### src/rtl/apb_req_arbiter.sv
// Two-requester round-robin APB master: one transfer at a time, registered APB
// controls, and an abort when the slave holds PREADY low for TIMEOUT ACCESS cycles.
module apb_req_arbiter #(
   parameter int TIMEOUT = 15
) (
   input  logic       PCLK,
   input  logic       PRESET,
   input  logic       req0,
   input  logic       req1,
   input  logic       wr0,
   input  logic       wr1,
   input  logic [6:0] addr0,
   input  logic [6:0] addr1,
   input  logic [7:0] wdata0,
   input  logic [7:0] wdata1,
   output logic       gnt0,
   output logic       gnt1,
   output logic       done0,
   output logic       done1,
   output logic [7:0] rdata,
   output logic       err,
   output logic       PSELECT1,
   output logic       PSELECT2,
   output logic       PENABLE,
   output logic       PWRITE,
   output logic [6:0] PADDR,
   output logic [7:0] PWDATA,
   input  logic [7:0] PRDATA,
   input  logic       PREADY,
   input  logic       PSLVERR
);

   typedef enum logic [1:0] {IDLE = 2'd0, SETUP = 2'd1, ACCESS = 2'd2} state_t;

   localparam logic [7:0] TMO = 8'(TIMEOUT);

   state_t     state_r, state_s;
   logic [7:0] cnt_r, cnt_s, cnt_inc_s;
   logic       last_r, last_s;
   logic       owner_r, owner_s;
   logic       winner_s, end_s;
   logic       gnt0_s, gnt1_s, done0_s, done1_s, err_s;
   logic       psel1_s, psel2_s, penable_s, pwrite_s;
   logic [6:0] paddr_s;
   logic [7:0] pwdata_s, rdata_s;

   // last_r names the requester granted most recently; a tie goes to the other one.
   assign winner_s  = (req0 && req1) ? ~last_r : req1;
   assign cnt_inc_s = cnt_r + 8'd1;

   // Next-state and next-output computation.
   always_comb begin
      state_s   = state_r;
      cnt_s     = cnt_r;
      last_s    = last_r;
      owner_s   = owner_r;
      gnt0_s    = gnt0;
      gnt1_s    = gnt1;
      done0_s   = 1'b0;
      done1_s   = 1'b0;
      err_s     = err;
      rdata_s   = rdata;
      psel1_s   = PSELECT1;
      psel2_s   = PSELECT2;
      penable_s = PENABLE;
      pwrite_s  = PWRITE;
      paddr_s   = PADDR;
      pwdata_s  = PWDATA;
      end_s     = 1'b0;
      case (state_r)
         IDLE: begin
            if (req0 || req1) begin
               state_s   = SETUP;
               owner_s   = winner_s;
               last_s    = winner_s;
               gnt0_s    = ~winner_s;
               gnt1_s    = winner_s;
               pwrite_s  = winner_s ? wr1 : wr0;
               paddr_s   = winner_s ? addr1 : addr0;
               pwdata_s  = winner_s ? wdata1 : wdata0;
               psel1_s   = winner_s ? addr1[6] : addr0[6];
               psel2_s   = winner_s ? ~addr1[6] : ~addr0[6];
               penable_s = 1'b0;
            end else begin
               gnt0_s    = 1'b0;
               gnt1_s    = 1'b0;
               psel1_s   = 1'b0;
               psel2_s   = 1'b0;
               penable_s = 1'b0;
            end
         end
         SETUP: begin
            state_s   = ACCESS;
            penable_s = 1'b1;
            cnt_s     = 8'd0;
         end
         ACCESS: begin
            if (PREADY) begin
               end_s   = 1'b1;
               err_s   = PSLVERR;
               rdata_s = PWRITE ? rdata : PRDATA;
            end else if (cnt_inc_s == TMO) begin
               end_s = 1'b1;
               err_s = 1'b1;
               cnt_s = cnt_inc_s;
            end else begin
               cnt_s = cnt_inc_s;
            end
         end
         default: begin
            state_s   = IDLE;
            gnt0_s    = 1'b0;
            gnt1_s    = 1'b0;
            psel1_s   = 1'b0;
            psel2_s   = 1'b0;
            penable_s = 1'b0;
         end
      endcase
      // Completion (normal or aborted) releases the bus and pulses the owner's done.
      if (end_s) begin
         state_s   = IDLE;
         gnt0_s    = 1'b0;
         gnt1_s    = 1'b0;
         psel1_s   = 1'b0;
         psel2_s   = 1'b0;
         penable_s = 1'b0;
         done0_s   = ~owner_r;
         done1_s   = owner_r;
      end else begin
         done0_s   = 1'b0;
         done1_s   = 1'b0;
      end
   end

   // State and output registers; reset leaves the pointer favouring req0.
   always_ff @(posedge PCLK) begin
      if (PRESET) begin
         state_r  <= IDLE;
         cnt_r    <= 8'd0;
         last_r   <= 1'b1;
         owner_r  <= 1'b0;
         gnt0     <= 1'b0;
         gnt1     <= 1'b0;
         done0    <= 1'b0;
         done1    <= 1'b0;
         err      <= 1'b0;
         rdata    <= 8'd0;
         PSELECT1 <= 1'b0;
         PSELECT2 <= 1'b0;
         PENABLE  <= 1'b0;
         PWRITE   <= 1'b0;
         PADDR    <= 7'd0;
         PWDATA   <= 8'd0;
      end else begin
         state_r  <= state_s;
         cnt_r    <= cnt_s;
         last_r   <= last_s;
         owner_r  <= owner_s;
         gnt0     <= gnt0_s;
         gnt1     <= gnt1_s;
         done0    <= done0_s;
         done1    <= done1_s;
         err      <= err_s;
         rdata    <= rdata_s;
         PSELECT1 <= psel1_s;
         PSELECT2 <= psel2_s;
         PENABLE  <= penable_s;
         PWRITE   <= pwrite_s;
         PADDR    <= paddr_s;
         PWDATA   <= pwdata_s;
      end
   end

endmodule

### config.mk
export PLATFORM = ihp-sg13g2
export DESIGN_NAME = apb_req_arbiter
export DESIGN_NICKNAME = d
export VERILOG_FILES = /design/src/rtl/apb_req_arbiter.sv
export SDC_FILE = /design/constraint.sdc
export NUM_CORES = 1
export LEC_CHECK = 0
export ABC_AREA = 1
export BUFFER_PORTS_ARGS = -buffer_cell sg13g2_buf_1
export CAP_MARGIN = 20
export CORE_MARGIN = 22
export CORE_UTILIZATION = 46
export DETAILED_ROUTE_END_ITERATION = 7
export GPL_ROUTABILITY_DRIVEN = 0
export PLACE_DENSITY = 0.76
export SYNTH_ARGS = -nofsm -noshare
export SYNTH_HDL_FRONTEND = slang
export SYNTH_SLANG_ARGS = --single-unit
### constraint.sdc
create_clock -name PCLK -period 1.23 [get_ports PCLK]
set_clock_uncertainty 0.1 [all_clocks]
set_input_delay 0.0615 -clock PCLK [delete_from_list [all_inputs] [get_ports PCLK]]
set_output_delay 0.0615 -clock PCLK [all_outputs]
set_load 0.02 [all_outputs]
* After elaboration in Yosys (flattened, before gate mapping)
Index checks and enable logic that the tools add are counted.
Operators by class: bitwise logic cells 8, add/subtract/negate cells 1, reduce and logical (&&, ||, !) cells 13, multiplexer cells 24, equal/unequal tests 5
Operators by type and width (number):
- 8-bit two-way mux | 2
- 8-bit case mux with 2 select lines | 1
- 1-bit two-way mux | 13
- 1-bit case mux with 2 select lines | 5
- 8-bit by 1-bit adder with 8-bit output, second input constant | 1
- 8-bit by 4-bit equality test with 1-bit output, second input constant | 1
- 1-bit NOT | 8
- 2-bit AND reduction | 4
- 7-bit two-way mux | 1
- 2-bit case mux with 3 select lines | 1
- 2-bit OR reduction | 3
- 2-bit != test, second input constant | 2
- 2-bit nonzero test | 2
- 3-bit AND reduction | 1
- 2-bit by 1-bit equality test with 1-bit output, second input constant | 1
- 2-bit equality test, second input constant | 1
- 2-bit logical NOT | 1
- 2-bit two-way mux | 1
- 1-bit logical AND | 1
- 1-bit logical OR | 1
Storage, ports and cells: word-level logic and storage cells 67, output and inout port bits 32, register bits after elaboration 44, input bits 46

* Depth between registers and ports, before layout
word-level depth 7, gate-level depth with buffers 11, mapped depth without buffers 11

* Worst setup path before layout
No wires, ideal clock.
path kind reg2reg, from register cnt_r[0], to register state_r[0], path buffers 1, cell stages (with the launch flop) 10, library setup time 0.124 ns, period minus slack after synthesis 1.160 ns, required time 1.006 ns, arrival 0.936 ns, setup slack 0.070 ns, cell sequence dfrbpq_1 > nand2_2 > nor2_2 > nand3_1 > xnor2_1 > nor2_2 > nand2_2 > nand3_1 > buf_4 > nor2_1
On the way: cells in the longest elaborated chain, start to end 6
Ends and longest elaborated chain:
- start: declaration | RTL line 38 | logic [7:0] cnt_r, cnt_s, cnt_inc_s;
- start signal: assignment | RTL line 156 | cnt_r <= cnt_s;
- 8-bit by 1-bit adder with 8-bit output | RTL line 49 | assign cnt_inc_s = cnt_r + 8'd1;
- 8-bit by 4-bit equality test with 1-bit output | RTL line 102 | end else if (cnt_inc_s == TMO) begin
- 1-bit two-way mux | RTL line 102
- 1-bit two-way mux | RTL line 98 | if (PREADY) begin
- 1-bit two-way mux | RTL line 70 | case (state_r)
- 2-bit OR reduction (no source line)
- end signal: assignment | RTL line 155 | state_r <= state_s;
- end: declaration | RTL line 37 | state_t state_r, state_s;
Every way passes these cells. A chain may end at the register's enable or synchronous reset.

* Final worst setup path
from register cnt_r[3], to register gnt0
On the way: cells in the longest elaborated chain, start to end 6
Ends and longest elaborated chain:
- 8-bit by 1-bit adder with 8-bit output | RTL line 49
- 8-bit by 4-bit equality test with 1-bit output | RTL line 102
- 1-bit two-way mux | RTL line 102
- 1-bit two-way mux | RTL line 98
- 1-bit two-way mux | RTL line 70
- 2-bit OR reduction (no source line)
- end signal: assignment | RTL line 159 | gnt0 <= gnt0_s;
- end: declaration | RTL line 16 | output logic gnt0,
Every way passes these cells.

==> flow_results.org <==
** Outcome
- The flow ran to the end, and the final reports show no timing, DRC or antenna violations.

** Cells and area
- Most common cell after layout, fill and taps aside :: buf_1
- For this run, the post-layout net count is 478.
- The number of antenna diodes in the final layout is 0.
- After filler insertion, the fill cell instance count of the layout stands at 356.
- Leading cell types in the layout, fill and taps excluded :: buf_1, a21oi_1, tiehi
- In the final layout, the share of cells above drive strength 1 is 8.76%.
- Relative to the synthesized area, the layout overhead comes to 50.2%.

** Worst hold path
- Hold Crit Start :: PSLVERR
- In this run the worst hold path is classified as input pin to flop.

** Setup path
- Worst reg2reg startpoint :: cnt_r[3]
- Data arrival time of the worst path :: 1.22 ns
- In this run the worst setup path begins at cnt_r[3].
- Critical Path Start Type :: flop
- Along the worst path, the maximum fanout reaches 7.
- Required time reported for the critical path endpoint :: 1.24 ns
- Type of the worst setup path :: flop to flop
- Critical path endpoint category :: flop

** Global route
- Global-route wire length before repair :: 15.0 mm
- Entering global routing, the biggest net connects 9 pins.
- Metal2 capacity usage during global routing :: 21.6%
- In the global route stage, Metal4 resource usage came out at less than 1%.
- Grt Metal3 use :: around 10%
- Initial antenna violation count :: 0
- For this run, the total global-route usage over all layers was measured as 7.61%.
- The via count of the first global-routing pass was 2242.
- Most Used Layer, Global Route :: Metal2
- Overflow left after global routing :: 0

** Drt
- After detailed routing, the number of vias per cell comes to between 5 and 6.
- Routed wirelength normalized by instance count :: 22.9 um
- Number of DRC markers in iteration 0 :: 169
- Drt first pass iters :: 4
- For this block, the routed nets add up to 9.96 mm of wire.
- The routed layout has 2320 vias.
- After detailed routing, the number of remaining DRC violations is 0.
- The detail route stage leaves a number of antenna-violating nets equal to 0.

** Place
- HPWL reported at the end of detailed placement :: 6.97 mm
- In this run the tool buffered the top-level ports with 77 buffer cells.

** Timing
- For the pin with the worst max-slew slack, the measured transition is 0.350 ns.
- The number of hold violations in the final report came to 0.
- Hold timing on the final database bottoms out at a slack of 0.00441 ns.
- Number of max-fanout violations in the final report :: 0
- For the finished layout, the period the worst path requires is 1.21 ns.
- In the finished design, the share of the clock period the worst path needs comes to 98.4%.
- Worst slew margin relative to its limit :: between 80 and 90%
- Setup violations remaining at the end of the flow were counted as 0.
- Setup repair after global routing could not meet its margin everywhere.
- Max-slew violations :: 0
- Maximum clock frequency :: around 830 MHz

** Pwr
- Power Dens Cells :: 576 mW/mm2
- Power consumption :: approximately 3300 uW
- Cell leakage power :: 0.175 uW
- IR analysis of the VDD net gives a maximum drop of 5030 uV.

** Floorplan
- Once the floorplan was initialized, standard cells occupied 48.1% of the core.
- Well-tap cell count :: 0
- Row generation in the floorplan step produced 23 rows.
- The die covers 0.0181 mm2.
- Io pins :: 78
- Die extent in y :: 135 um
- The floorplan step set the die width to between 100 and 150 um.
- The region available for standard cell placement spans between 0.007 and 0.008 mm2.

** Synthesis
- In this run, synthesis produced a sequential element count of 44.
- Counting distinct cell types in the post-synthesis netlist gives 22.
- Synthesized netlist cell count :: 237
- Post-Synthesis Mean Instance Area :: 15.9 um2
- For this run, the number of Yosys warnings is 1.
- Synthesized area :: 0.00377 mm2
- Most used flip-flop cell after synthesis :: dfrbpq_1
- Seq/Total Area, Yosys :: 57.1%

** Clock tree
- TritonCTS built the clock tree.
- The number of clock buffers added by TritonCTS is 9.
- Worst-Skew Late Latency :: 0.22 ns
- Clock-pin slew was measured on the worst setup and hold paths at 0.05 ns.
- Clock Sinks :: 44
- Number of buffers on the longest clock path :: 2
- The cell sitting at the root of the clock tree is a buf_4.
- # H-tree levels :: 3

** Run
- Maximum capacitance violations :: 0
==> state kept, by name, indices dropped and copies added, names as in the netlist <==
signal	cells
gnt1	1
done0	1
PADDR	7
PWDATA	8
err	1
cnt_r	8
done1	1
PENABLE	1
last_r	1
PSELECT1	1
PSELECT2	1
gnt0	1
owner_r	1
PWRITE	1
state_r	2
rdata	8
==> logic make-up (layout without fill, tap and decap cells) <==
group                     count (synthesis)  after routing  synth area share [%]
AOI/OAI and AO/OA                        81             81                  19.8
xor gates and xnor gates                  2              2                 0.769
buffers and inverters                    31            185                  5.48
DFF                                      44             44                  57.1
other                                     1             44                 0.192
and+or+nand+nor                          78             78                  16.7
==> metal layers <==
metal   part of all wire [%]  vias to the layer above  wire (um)
Metal2                    56                     1041       5560
Metal3                    38                      104       3780
Metal5                 0.070                        -          7
Metal4                   6.0                        2        599
Metal1                     -                     1173          -
==> per-stage QoR <==
stage                     utilization, %  setup slack, ns  cells  instance area (um2)  setup TNS, ns
after CTS                           71.5           0.0113    430                 5610              0
after detailed placement            60.5           -0.128    372                 4750         -0.763
after global placement              60.5          -0.0377    372                 4750         -0.204
final                               72.3           0.0196    434                 5670              0
after global routing                72.3          -0.0592    434                 5670         -0.612
after floorplan                        -           0.0704    280                 4090              0
==> report_power, final <==
part | internal, uW | total, uW | switching [uW]
registers | 2090 | 2130 | 40.9
clock network | 279 | 588 | 310
logic | 221 | 542 | 322
total | 2590 | 3260 | 672
==> layout make-up <==
type | count | area, um2 | share of cell area (%)
flip-flops and latches | 44 | 2160 | 38.2
repair buffers | 152 | 1490 | 26.3
multi-input cells | 161 | 1430 | 25.2
tie cells | 44 | 319 | 5.63
clock buffers | 9 | 131 | 2.30
inverters | 20 | 114 | 2.02
clock inverters | 4 | 21.8 | 0.384
==> Yosys cell counts (2+ instances only) <==
master	number	area share (%)
nand3_1	6	1.4
a22oi_1	3	0.86
nor2_2	3	0.87
nor2_1	12	2.3
a21oi_1	53	13
nor2b_1	4	0.96
nand2_1	38	7.3
buf_4	2	0.77
o21ai_1	24	5.8
dfrbpq_1	44	57
nand2_2	2	0.58
nand2b_1	6	1.4
nor3_1	4	0.96
inv_1	19	2.7
nand4_1	2	0.58
xnor2_1	2	0.77
buf_1	8	1.5
==> worst max-delay path, cell delays in order (launching register included) <==
cell,delay (ns)
dfrbpq_1,0.20
nand2_2,0.06
nor2_2,0.09
buf_1,0.09
xnor2_1,0.10
nor2b_2,0.08
nand2_2,0.07
nor2_2,0.06
nand2_2,0.06
nand3_1,0.05
buf_4,0.12
nor2_2,0.04
==> worst paths after layout <==
check	cells after the start	end	slack [ns]
worst max-delay path	11	gnt0	0.02
worst min-delay path	4	err	0.004
worst max register to register	11	gnt0	0.02
worst min register to register	2	rdata[4]	0.19
==> timing repair <==
action / CTS / global route
endpoints found under the setup margin: 10 / 30
setup buffers: 5 / 4
endpoints found under the hold margin: 29 / 0
resized for setup: 3 / 15
pin swaps: 3 / 5
hold buffers: 40 / 0
No activity file was read; power rests on OpenSTA's default activity.
